--- config.mk ---
export PLATFORM = ihp-sg13g2
export DESIGN_NAME = tick_rate_controller
export DESIGN_NICKNAME = d
export VERILOG_FILES = /design/src/rtl/tick_rate_controller_pkg.sv /design/src/rtl/tick_rate_controller_key_debounce.sv /design/src/rtl/tick_rate_controller.sv
export SDC_FILE = /design/constraint.sdc
export NUM_CORES = 1
export LEC_CHECK = 0
export ABC_AREA = 1
export BUFFER_PORTS_ARGS = -buffer_cell sg13g2_buf_2
export CAP_MARGIN = 20
export CORE_UTILIZATION = 45
export CTS_CLUSTER_DIAMETER = 60
export DETAILED_ROUTE_END_ITERATION = 10
export HOLD_SLACK_MARGIN = 0.02
export PLACE_DENSITY = 0.67
export SLEW_MARGIN = 20
export SYNTH_ARGS = -nofsm -noshare
export SYNTH_HDL_FRONTEND = slang
export SYNTH_SLANG_ARGS = --single-unit
--- constraint.sdc ---
create_clock -name clock -period 4.95 [get_ports clock]
set_input_delay 0.7425 -clock clock [delete_from_list [all_inputs] [get_ports clock]]
set_output_delay 0.7425 -clock clock [all_outputs]
set_load 0.02 [all_outputs]
--- src/rtl/tick_rate_controller_pkg.sv ---
// rtl/tick_rate_controller_pkg.sv - shared mode encodings and default timing constants
package tick_rate_controller_pkg;

   typedef enum logic [1:0] {
      MODE_STOPPED = 2'b00,
      MODE_SLOW    = 2'b01,
      MODE_FAST    = 2'b10
   } mode_e;

   localparam int unsigned DEF_SLOW_DIV     = 2_500_000;
   localparam int unsigned DEF_FAST_DIV     = 1_250_000;
   localparam int unsigned DEF_DEBOUNCE_CYC = 200_000;
   localparam int unsigned DEF_CNT_W        = 32;

   // Counter width able to hold 0..n-1, never narrower than one bit.
   function automatic int unsigned cnt_width(input int unsigned n);
      return (n > 1) ? $clog2(n) : 1;
   endfunction

endpackage

--- src/rtl/tick_rate_controller_key_debounce.sv ---
// rtl/tick_rate_controller_key_debounce.sv - 2-FF sync, hold-time debounce, press pulse
module key_debounce
   import tick_rate_controller_pkg::*;
#(
   parameter int unsigned DEBOUNCE_CYC = DEF_DEBOUNCE_CYC
) (
   input  logic clock_i,
   input  logic reset_n_i,
   input  logic key_n_i,
   output logic press_o
);

   localparam int unsigned     DB_W    = cnt_width(DEBOUNCE_CYC);
   localparam logic [DB_W-1:0] DB_LAST = DB_W'(DEBOUNCE_CYC - 1);

   logic            sync1_q, sync2_q;
   logic            level_q, level_d;
   logic [DB_W-1:0] cnt_q, cnt_d;

   // Count only while the synced key disagrees with the accepted level; any agreement restarts it.
   always_comb begin
      level_d = level_q;
      cnt_d   = '0;
      if (sync2_q != level_q) begin
         if (cnt_q == DB_LAST) begin
            level_d = sync2_q;
         end else begin
            cnt_d = cnt_q + 1'b1;
         end
      end
   end

   assign press_o = level_q & ~level_d;

   always_ff @(posedge clock_i or negedge reset_n_i) begin
      if (!reset_n_i) begin
         sync1_q <= 1'b1;
         sync2_q <= 1'b1;
         level_q <= 1'b1;
         cnt_q   <= '0;
      end else begin
         sync1_q <= key_n_i;
         sync2_q <= sync1_q;
         level_q <= level_d;
         cnt_q   <= cnt_d;
      end
   end

endmodule

--- src/rtl/tick_rate_controller.sv ---
// rtl/tick_rate_controller.sv - run/stop/speed FSM producing registered tick enables
module tick_rate_controller
   import tick_rate_controller_pkg::*;
#(
   parameter int unsigned SLOW_DIV     = DEF_SLOW_DIV,
   parameter int unsigned FAST_DIV     = DEF_FAST_DIV,
   parameter int unsigned DEBOUNCE_CYC = DEF_DEBOUNCE_CYC,
   parameter int unsigned CNT_W        = DEF_CNT_W
) (
   input  logic       clock,
   input  logic       reset_n,
   input  logic       key_run_n,
   input  logic       key_fast_n,
   output logic       tick,
   output logic       led,
   output logic [1:0] mode,
   output logic       running
);

   localparam logic [CNT_W-1:0] SLOW_LAST = CNT_W'(SLOW_DIV - 1);
   localparam logic [CNT_W-1:0] FAST_LAST = CNT_W'(FAST_DIV - 1);

   mode_e            state_q, state_d;
   logic [CNT_W-1:0] cnt_q, cnt_d, div_last;
   logic             tick_q, tick_d;
   logic             led_q, led_d;
   logic             run_ev, fast_ev, step;

   key_debounce #(.DEBOUNCE_CYC(DEBOUNCE_CYC)) u_key_run (
      .clock_i   (clock),
      .reset_n_i (reset_n),
      .key_n_i   (key_run_n),
      .press_o   (run_ev)
   );

   key_debounce #(.DEBOUNCE_CYC(DEBOUNCE_CYC)) u_key_fast (
      .clock_i   (clock),
      .reset_n_i (reset_n),
      .key_n_i   (key_fast_n),
      .press_o   (fast_ev)
   );

   // Run press takes priority; a fast press in the same cycle is dropped.
   always_comb begin
      state_d = state_q;
      step    = 1'b0;
      case (state_q)
         MODE_STOPPED: begin
            if (run_ev)       state_d = MODE_SLOW;
            else if (fast_ev) step    = 1'b1;
         end
         MODE_SLOW: begin
            if (run_ev)       state_d = MODE_STOPPED;
            else if (fast_ev) state_d = MODE_FAST;
         end
         MODE_FAST: begin
            if (run_ev)       state_d = MODE_STOPPED;
            else if (fast_ev) state_d = MODE_SLOW;
         end
         default: state_d = MODE_STOPPED;
      endcase
   end

   // A state change restarts the divider and swallows any tick due in that cycle.
   always_comb begin
      div_last = (state_q == MODE_FAST) ? FAST_LAST : SLOW_LAST;
      cnt_d    = '0;
      tick_d   = 1'b0;
      if (state_d != state_q) begin
         tick_d = 1'b0;
      end else if (state_q == MODE_STOPPED) begin
         tick_d = step;
      end else if (cnt_q == div_last) begin
         tick_d = 1'b1;
      end else begin
         cnt_d = cnt_q + 1'b1;
      end
      led_d = led_q ^ tick_d;
   end

   always_ff @(posedge clock or negedge reset_n) begin
      if (!reset_n) begin
         state_q <= MODE_STOPPED;
         cnt_q   <= '0;
         tick_q  <= 1'b0;
         led_q   <= 1'b0;
      end else begin
         state_q <= state_d;
         cnt_q   <= cnt_d;
         tick_q  <= tick_d;
         led_q   <= led_d;
      end
   end

   assign tick    = tick_q;
   assign led     = led_q;
   assign mode    = state_q;
   assign running = (state_q != MODE_STOPPED);

endmodule
==> impl_results.md, run 1 <==
- CTS Root Cell: buf_4
- Worst path bufs/invs: 0
- Arr. time, crit path: 2.55 ns
- Slew Limit Headroom: 90.3%
- I/O Buffers: 8
- Synth warn: 1
- Sw Pwr: 0.174 mW
- Final Hold Fails: 0
- CP Capture Type: flip-flop
- Synthesized flop and latch total: 78
- Outcome: finished, violations left
- Hold_buf cts: 0
- Ant diodes: 0
- Core area: 14000 um^2
- Top cell family by delay on the critical path: simple AND/OR/NAND/NOR gates
- Comb power frac: 1.3%
- Total grt overflow: 0
- Post-Layout Inst Area: 7050 um^2
- Final Cycle Share: 47.2%
- Routed via count: 2643
- CTS Sinks: 78
- Switching share of power: 13.6%
- Leak: 463 nW
- Starting Density: 46.3%
- Seq/Total Area, Yosys: 59.0%
- CTS Buffer Depth: 2
- GRT Overall Usage: 5.54%
- Via-per-instance ratio: 5.83
- Num CTS Buffers: 17
- Max-fanout violation count: 1
- Worst Path Required: 5.17 ns
- Pint: 1.10 mW
- Worst slew pin tran: 0.242 ns
- Max-slew violations: 0
- # Taps: 0
- Main combinational cell family by area after synthesis: simple AND/OR/NAND/NOR gates
- Core Rows: 31
- Vias in the first global route: 2728
- RSZ-0062 raised after global routing: no
- Worst-Skew Late Latency: 0.34 ns
- Clock transition at path regs: 0.03 ns
- Max cap viols: 0
- Worst vdd ir: 2.18 mV
- First-pass GRT wire length: 15200 um
- CP dominant cell by count: nor3_2
- Pin count of the biggest net entering global routing: 17
- Worst R2R Setup Slack: 2.61 ns
- DRT Wirelength: 8790 um
- Final net count: 457
- Clk_skew: 0.00408 ns
- Initial antenna violation count: 0
- Commonest cells after routing, fill and taps aside: 86 x nor2_1, 78 x dfrbpq_1, 71 x inv_1, 68 x nor3_1, 47 x nand2_1
- Starting DRT DRC Count: 161
- DRC viols: 0
- Synth unique cells: 23
- Top-Level Pins: 9
- Share of layout cells above drive strength 1: 7.51%
- Die height: 155 um
- Crit Path Category: flip-flop to flip-flop
- DRT antenna net count: 0
- Critical-path cell list: nand2_2 > nor3_2 > nand4_1 > nor3_2 > nand4_1 > nor3_2 > nand4_1 > nor3_2 > nand3_1 > nor3_2 > nand2_2 > nand2b_2 > nor2b_2
- Sequential share of power: 67.0%
- Postcts setup bufs: 0
- Pre-Repair DR Iteration Count: 4
- GP Congestion: 0.450
- Failing checks: max-fanout violations
- Post-synthesis mux area share: 0%
- Syn Inst Count: 413
- HPWL after detailed placement: 6680 um
- Period minus WS final: 2.34 ns
- # setup viols final: 0
- CTS resizes: 0
- DIE WIDTH: 155 um
- Syn avg cell area: 15.7 um^2
- Setup tns final: 0 ns
- Post-synthesis simple-gate area fraction: 32.4%
- Leading cell type in the layout, fill and taps excluded: nor2_1
- Xor and xnor area share after synthesis: 0.672%
- Clock power frac: 31.7%
- Fmax: 0.428 GHz
- Startpoint Class: flip-flop
- CTS tree: built
- Wire length per cell: 19.4 um
- Slowest stage delay, CP: 0.25 ns
- Area after DPL: 6650 um^2
- Compound-Gate Fraction of Synth Area: 1.68%
- CP max stage cell: nand4_1
- Min-delay worst type: flip-flop to flip-flop
- Layout area overhead: 8.79%
- Synthesized Nets: 417
- Pwr/cell area: 181 nW/um^2
- Die Area: 24000 um^2
- H-tree levels: 4
- Cell Area, Synth: 6480 um^2
- Critical path fanouts, max: 5
==> worst paths after layout <==
path,startpoint,end,depth (start not counted)
min,u_key_run.sync1_q,u_key_run.sync2_q,0
max in group asynchronous,reset_n,u_key_run.cnt_q[9],4
min reg2reg,u_key_run.sync1_q,u_key_run.sync2_q,0
min in group asynchronous,reset_n,cnt_q[16],1
max reg2reg,cnt_q[0],cnt_q[31],13
max,cnt_q[0],cnt_q[31],13
==> synthesized netlist by cell type <==
master,count,share of area (%)
nor2b_1,7,0.98
nand2b_2,1,0.22
a21o_1,1,0.20
dfrbpq_1,78,59
nand2_1,47,5.3
nor4_1,9,1.5
and2_1,3,0.42
a21oi_1,3,0.42
xnor2_1,3,0.67
nor3_2,5,1.3
nand2_2,2,0.34
nor2b_2,1,0.20
o21ai_1,6,0.84
buf_1,4,0.45
nand2b_1,3,0.42
and3_1,2,0.39
inv_1,69,5.8
nor3_1,68,9.5
nand4_1,10,1.7
nor2_1,86,9.6
a221oi_1,1,0.22
or3_1,1,0.20
nand3_1,3,0.42
==> worst register-to-register path, stage by stage, from the launching register on <==
cell      delay (ns)
dfrbpq_1        0.20
nand2_2         0.07
nor3_2          0.13
nand4_1         0.24
nor3_2          0.16
nand4_1         0.21
nor3_2          0.16
nand4_1         0.25
nor3_2          0.18
nand3_1         0.23
nor3_2          0.18
nand2_2         0.08
nand2b_2        0.03
nor2b_2         0.09
==> cell families after synthesis <==
family / after synthesis
flops: 78
compound gates: 11
xor+xnor: 3
buf+inv: 73
simple gates: 248
==> state kept, by name, summed over array words and instances, names as in the netlist <==
name                flops
led                     1
u_key_fast.cnt_q       18
u_key_run.sync2_q       1
u_key_fast.sync2_q      1
u_key_run.level_q       1
u_key_run.sync1_q       1
cnt_q                  32
mode                    2
u_key_run.cnt_q        18
tick                    1
u_key_fast.sync1_q      1
u_key_fast.level_q      1
==> power groups by stage <==
stage                     Sequential (mW)  Clock (mW)  Combinational, mW
after floorplan                     0.866           0            0.00482
after global placement              0.866           0             0.0168
after detailed placement            0.866           0             0.0173
after CTS                           0.857       0.414             0.0174
after global routing                0.857       0.441             0.0193
final                               0.857       0.405             0.0168
==> cell type report <==
cell class                 instances  area, um^2
clock buffer                      17         392
clock inverter                     2        10.9
multi-input combinational        262        2260
inverter                          69         376
fill                             804        6950
sequential                        78        3820
timing repair buffer              25         196
==> metal layers <==
metal | vias to the layer above | global-route usage (%) | wire length, um
Metal5 | - | 0 | 0
Metal4 | 0 | 0 | 95
Metal3 | 29 | 8.95 | 3910
Metal2 | 1149 | 13.7 | 4780
Metal1 | 1465 | - | -
==> stage by stage <==
step / instances / setup slack (ns) / hold WS, ns / utilization (%) / power [mW]
final: 453 / 2.61 / 0.195 / 50.3 / 1.28
after global routing: 453 / 2.27 / 0.202 / 50.3 / 1.32
after CTS: 453 / 2.62 / 0.196 / 50.3 / 1.29
after detailed placement: 434 / 2.63 / 0.187 / 47.5 / 0.883
after global placement: 434 / 2.73 / 0.187 / 47.5 / 0.883
after floorplan: 413 / 2.96 / 0.184 / - / 0.871
No activity file was read; power rests on OpenSTA's default activity.
==> run 2, diff against run 1 <==
--- a/config.mk
+++ b/config.mk
@@ -5,14 +5,14 @@
 export SDC_FILE = /design/constraint.sdc
 export NUM_CORES = 1
 export LEC_CHECK = 0
-export ABC_AREA = 1
+export ABC_AREA = 0
 export BUFFER_PORTS_ARGS = -buffer_cell sg13g2_buf_2
 export CAP_MARGIN = 20
 export CORE_UTILIZATION = 45
 export CTS_CLUSTER_DIAMETER = 60
 export DETAILED_ROUTE_END_ITERATION = 10
 export HOLD_SLACK_MARGIN = 0.02
-export PLACE_DENSITY = 0.67
+export PLACE_DENSITY = 0.69
 export SLEW_MARGIN = 20
 export SYNTH_ARGS = -nofsm -noshare
 export SYNTH_HDL_FRONTEND = slang
==> constraint.sdc (replaced) <==
create_clock -name clock -period 2.1 [get_ports clock]
set_input_delay 0.315 -clock clock [delete_from_list [all_inputs] [get_ports clock]]
set_output_delay 0.315 -clock clock [all_outputs]
set_load 0.02 [all_outputs]
==> impl_results.md, run 2 <==
- Starting DRT DRC Count: 154
- Critical-path cell list: and4_1 > nand4_1 > nor4_2 > buf_1 > nand4_1 > xor2_1 > nor2_2
- Startpoint Class: flip-flop
- CP dominant cell by count: nand4_1
- Ant diodes: 0
- Setup tns final: 0 ns
- Worst Path Required: 2.32 ns
- Top post-synthesis cells by area: dfrbpq_1 55%, nor2_1 7.5%, xor2_1 7.3%, xnor2_1 5.8%, nand3_1 3.0%
- Pin count of the biggest net entering global routing: 17
- Routed via count: 2632
- Leak: 500 nW
- Synthesized flop and latch total: 78
- GRT Overall Usage: 5.25%
- Worst vdd ir: 4.45 mV
- Die Area: 25400 um^2
- First-pass GRT wire length: 15600 um
- Ys flop type: dfrbpq_1
- CP max stage cell: nand4_1
- Min-delay worst type: input pin to flip-flop
- Clock power frac: 31.3%
- Pwr/cell area: 402 nW/um^2
- Final net count: 434
- Sw Pwr: 0.403 mW
- Sequential share of power: 67.3%
- Crit Path Category: flip-flop to flip-flop
- Worst path bufs/invs: 1
- Final Cycle Share: 82.5%
- Starting Density: 46.4%
- I/O Buffers: 8
- DRT antenna net count: 0
- Post-synthesis simple-gate area fraction: 26.3%
- Commonest cells after routing, fill and taps aside: 78 x dfrbpq_1, 72 x nor2_1, 35 x xor2_1, 28 x xnor2_1, 27 x nand2_1
- Via-per-instance ratio: 6.12
- Syn Inst Count: 391
- Clock transition at path regs: 0.03 ns
- Switching share of power: 13.4%
- CTS Sinks: 78
- Worst slew pin tran: 0.400 ns
- Layout area overhead: 7.70%
- Reg with most FFs: cnt_q
- Post-synthesis mux area share: 0.522%
- # Taps: 0
- Failing checks: max-fanout violations
- Xor and xnor area share after synthesis: 13.2%
- Wire length per cell: 21.2 um
- H-tree levels: 4
- Syn avg cell area: 17.8 um^2
- Main combinational cell family by area after synthesis: simple AND/OR/NAND/NOR gates
- HPWL after detailed placement: 6780 um
- RSZ-0062 raised after global routing: no
- Clk_skew: 0.0121 ns
- Leading cell type in the layout, fill and taps excluded: dfrbpq_1
- Post-Place Cells: 411
- Top-area cell type share of the netlist area: 55.0%
- Core area: 15000 um^2
- CTS resizes: 0
- Share of layout cells above drive strength 1: 7.21%
- Slew Limit Headroom: 84.1%
- Num CTS Buffers: 17
- Max-slew violations: 0
- Outcome: finished, violations left
- Hold Startpoint: key_fast_n
- Postcts setup bufs: 0
- Most frequent cells after synthesis: 78 x dfrbpq_1, 72 x nor2_1, 35 x xor2_1
- Compound-Gate Fraction of Synth Area: 2.32%
- CP Capture Type: flip-flop
- Comb power frac: 1.4%
- Hold depth: 2
- Non-Filler Instances: 430
- CTS tree: built
- DIE WIDTH: 159 um
- Leading area contributor after synthesis: dfrbpq_1
- Pre-Repair DR Iteration Count: 4
- Hold endpoint: u_key_fast.sync1_q
- Pint: 2.61 mW
- Critical path fanouts, max: 8
- Vias in the first global route: 2738
- Hold_buf cts: 0
- Max cap viols: 0
- Slowest stage delay, CP: 0.33 ns
- Fmax: 0.578 GHz
- CTS Root Cell: buf_4
- Top cell family by delay on the critical path: simple AND/OR/NAND/NOR gates
- Worst r2r src: cnt_q[0]
- Total grt overflow: 0
- Most common cell in the netlist: dfrbpq_1
- Seq/Total Area, Yosys: 55.0%
- Path depth of the worst reg2reg path: 7
- Worst R2R Setup Slack: 0.37 ns
- Die height: 159 um
- # setup viols final: 0
- Period minus WS final: 1.73 ns
- Largest register FFs: 32
- Synth unique cells: 29
- Synth warn: 1
- Top-Level Pins: 9
- CTS Buffer Depth: 2
- RR Endpoint: cnt_q[26]
- DRT Wirelength: 9130 um
- Max-fanout violation count: 1
- Synthesized Nets: 395
- Core Rows: 32
- Final Hold Fails: 0
- Initial antenna violation count: 0
- Arr. time, crit path: 1.95 ns
- Largest regs: cnt_q x32, u_key_fast.cnt_q x18, u_key_run.cnt_q x18
- DRC viols: 0
- Cell Area, Synth: 6950 um^2
- Worst-Skew Late Latency: 0.34 ns
- GP Congestion: 0.470
==> run 2: cell types whose count changed after synthesis, sizes merged, moves of 4 or more <==
cell and change:
inv -51, nand4 +7, and4 +9, a21oi +5, nor3 -66, nor2 -12, xnor2 +25, buf +5
xor2 +35, nand2 -22, or2 +4, and2 +13, nand3 +20
==> run 2: cell families (layout without fill, tap and decap cells) <==
group,count (synthesis),after routing
AO/OA/AOI/OAI,16,16
XOR/XNOR,63,63
buffers and inverters,27,66
flip-flops,78,78
multiplexers,2,2
AND/OR/NAND/NOR,205,205
==> run 2: worst max-delay path by stage <==
stage,start,to,slack [ns],cells after the start
after floorplan,cnt_q[1],cnt_q[31],0.65,8
after global placement,cnt_q[0],cnt_q[26],0.48,7
after detailed placement,cnt_q[0],cnt_q[26],0.41,7
after CTS,cnt_q[0],cnt_q[26],0.39,7
after global routing,cnt_q[1],cnt_q[26],0.26,7
final,cnt_q[0],cnt_q[26],0.37,7
==> run 2: layout make-up <==
class	instances	area, um^2
inverter	18	98.0
clock buffer	17	392
timing repair buffer	29	227
fill	848	7490
multi-input combinational	286	2940
clock inverter	2	10.9
sequential	78	3820
==> run 2: power by group through the flow <==
stage	clock [mW]	combinational, mW	sequential [mW]
finish	0.942	0.0428	2.03
global route	1.02	0.0486	2.03
CTS	0.968	0.0439	2.03
detailed placement	0	0.0434	2.05
global placement	0	0.0432	2.05
floorplan	0	0.0148	2.05
==> run 2: through the flow <==
| step | worst slack (ns) | instance area [um^2] | hold slack, ns | power, mW | utilization, % |
|---|---|---|---|---|---|
| after global placement | 0.478 | 7090 | 0.185 | 2.09 | 47.3 |
| final | 0.368 | 7490 | 0.0850 | 3.01 | 50.0 |
| after floorplan | 0.655 | 6950 | 0.184 | 2.06 | - |
| after global routing | 0.257 | 7490 | 0.0536 | 3.10 | 50.0 |
| after detailed placement | 0.410 | 7090 | 0.185 | 2.09 | 47.3 |
| after CTS | 0.389 | 7490 | 0.0693 | 3.04 | 50.0 |
==> run 2: per-layer routing <==
layer | part of all wire (%) | vias to the layer above | global-route usage [%] | wire (um)
Metal1 | - | 1444 | - | -
Metal2 | 56 | 1172 | 13.3 | 5080
Metal3 | 43 | 16 | 8.26 | 3970
Metal4 | 0.88 | 0 | 0.0711 | 80
Metal5 | 0 | - | 0 | 0
==> run 3, diff against run 2 <==
--- a/config.mk
+++ b/config.mk
@@ -12,7 +12,7 @@
 export CTS_CLUSTER_DIAMETER = 60
 export DETAILED_ROUTE_END_ITERATION = 10
 export HOLD_SLACK_MARGIN = 0.02
-export PLACE_DENSITY = 0.69
+export PLACE_DENSITY = 0.67
 export SLEW_MARGIN = 20
 export SYNTH_ARGS = -nofsm -noshare
 export SYNTH_HDL_FRONTEND = slang
==> constraint.sdc (replaced) <==
create_clock -name clock -period 1.6 [get_ports clock]
set_input_delay 0.24 -clock clock [delete_from_list [all_inputs] [get_ports clock]]
set_output_delay 0.24 -clock clock [all_outputs]
set_load 0.02 [all_outputs]
==> impl_results.md, run 3 (synthesis results as in run 2) <==
- CTS Sinks: 78
- Largest register FFs: 32
- Vias in the first global route: 2827
- GR Util Metal4: 0%
- # setup viols final: 0
- Die Area: 25400 um^2
- Hold Slack: 0.118 ns
- Outcome: finished, violations left
- CTS Buffer Depth: 2
- Num CTS Buffers: 17
- Slew Limit Headroom: 85.4%
- RSZ-0062 raised after global routing: no
- GP Congestion: 0.462
- Pre-Repair DR Iteration Count: 4
- DIE WIDTH: 159 um
- Final Cycle Share: 91.9%
- Grt Metal3 use: 8.87%
- Pwr Total: 3.97 mW
- Period minus WS final: 1.47 ns
- I/O Buffers: 8
- Die height: 159 um
- Max cap viols: 0
- FF+latch area: 3820 um^2
- Via-per-instance ratio: 5.97
- Area of the multi-input gates: 2940 um^2
- H-tree levels: 4
- Post-Place Cells: 424
- Wire length per cell: 21.5 um
- CP Capture Type: flip-flop
- Core Rows: 32
- DRT antenna net count: 0
- Starting DRT DRC Count: 130
- Reg with most FFs: cnt_q
- Crit Path Category: flip-flop to flip-flop
- Commonest cells after routing, fill and taps aside: 78 x dfrbpq_1, 72 x nor2_1, 35 x xor2_1, 30 x buf_1, 28 x xnor2_1
- Placement Setup Slack: 0.118 ns
- Clk_skew: 0.00419 ns
- Core area: 15000 um^2
- Setup tns final: 0 ns
- Metal3 wire len: 4200 um
- Worst-Skew Late Latency: 0.33 ns
- Metal4 WL: 75 um
- Arr. time, crit path: 1.68 ns
- Starting Density: 46.4%
- Pwr/cell area: 519 nW/um^2
- Post-Layout Inst Area: 7660 um^2
- Total grt overflow: 0
- Max-slew violations: 0
- Fillers: 862
- Share of layout cells above drive strength 1: 8.05%
- DRT Wirelength: 9600 um
- Startpoint Class: flip-flop
- DRC viols: 0
- Initial antenna violation count: 0
- Layout area overhead: 10.2%
- GRT Max-Usage Layer: Metal2
- Final WS setup: 0.130 ns
- Worst slew pin tran: 0.365 ns
- Top-Level Pins: 9
- Critical path fanouts, max: 8
- Final core utilization: 51.1%
- Final Hold Fails: 0
- Min-delay worst type: input pin to async pin
- Worst Path Required: 1.81 ns
- Area after DPL: 7200 um^2
- Largest regs: cnt_q x32, u_key_fast.cnt_q x18, u_key_run.cnt_q x18
- GRT Overall Usage: 5.60%
- Worst vdd ir: 4.79 mV
- Metal2 Use GR: 14.2%
- CTS tree: built
- Fmax: 0.680 GHz
- Max-fanout violation count: 1
- Routed via count: 2668
- Non-Filler Instances: 447
- CTS Root Cell: buf_4
- Metal2 wire length: 5330 um
- Failing checks: max-fanout violations
- Final net count: 451
- Clock transition at path regs: 0.03 ns
- HPWL after detailed placement: 7190 um
- # Taps: 0
- First-pass GRT wire length: 16600 um
- Leak: 488 nW
- Pin count of the biggest net entering global routing: 17
- Ant diodes: 0
- Leading cell type in the layout, fill and taps excluded: dfrbpq_1
[run 3: cell count changes in the layout (fill, tap and decap cells not counted)]
cell,before,now
buf_1,20,30
buf_2,9,12
buf_8,16,17
buf_4,1,2
dlygate4sd3_1,0,2
[run 3: final timing paths]
check / from / to / slack, ns / cells after the start
max: cnt_q[1] / cnt_q[21] / 0.13 / 6
min: reset_n / cnt_q[25] / 0.12 / 1
max reg2reg: cnt_q[1] / cnt_q[21] / 0.13 / 6
min reg2reg: u_key_run.sync1_q / u_key_run.sync2_q / 0.19 / 0
max in group asynchronous: reset_n / u_key_fast.cnt_q[2] / 0.98 / 3
min in group clock: u_key_run.sync1_q / u_key_run.sync2_q / 0.19 / 0
[run 3: metal layers]
layer | part of all wire [%] | vias up
Metal1 | - | 1482
Metal2 | 55 | 1166
Metal3 | 44 | 20
Metal4 | 0.78 | 0
Metal5 | 0 | -
[run 3: layout make-up]
| class | count | share of cell area, % |
|---|---|---|
| clock buffer | 17 | 5.12 |
| inverter | 18 | 1.28 |
| multi-input combinational | 286 | 38.4 |
| timing repair buffer | 46 | 5.19 |
| sequential | 78 | 49.9 |
| clock inverter | 2 | 0.142 |
[run 3: critical path: stages (launching register included)]
cell	delay [ns]
dfrbpq_1	0.23
and4_1	0.21
nand3_1	0.16
nor4_2	0.35
nand4_1	0.21
xor2_1	0.13
nor2_1	0.05
[run 3: repair_timing]
action / CTS / global route
hold endpoints to repair: 2 / 0
setup endpoints to repair: 0 / 22
setup buffers: 0 / 2
hold buffers: 2 / 0
gates resized for setup: 0 / 0
[run 3: power by group]
part           switching, mW  total, mW  internal, mW
Combinational         0.0414     0.0612        0.0198
Sequential           0.00893       2.66          2.65
Clock                  0.496       1.25         0.757
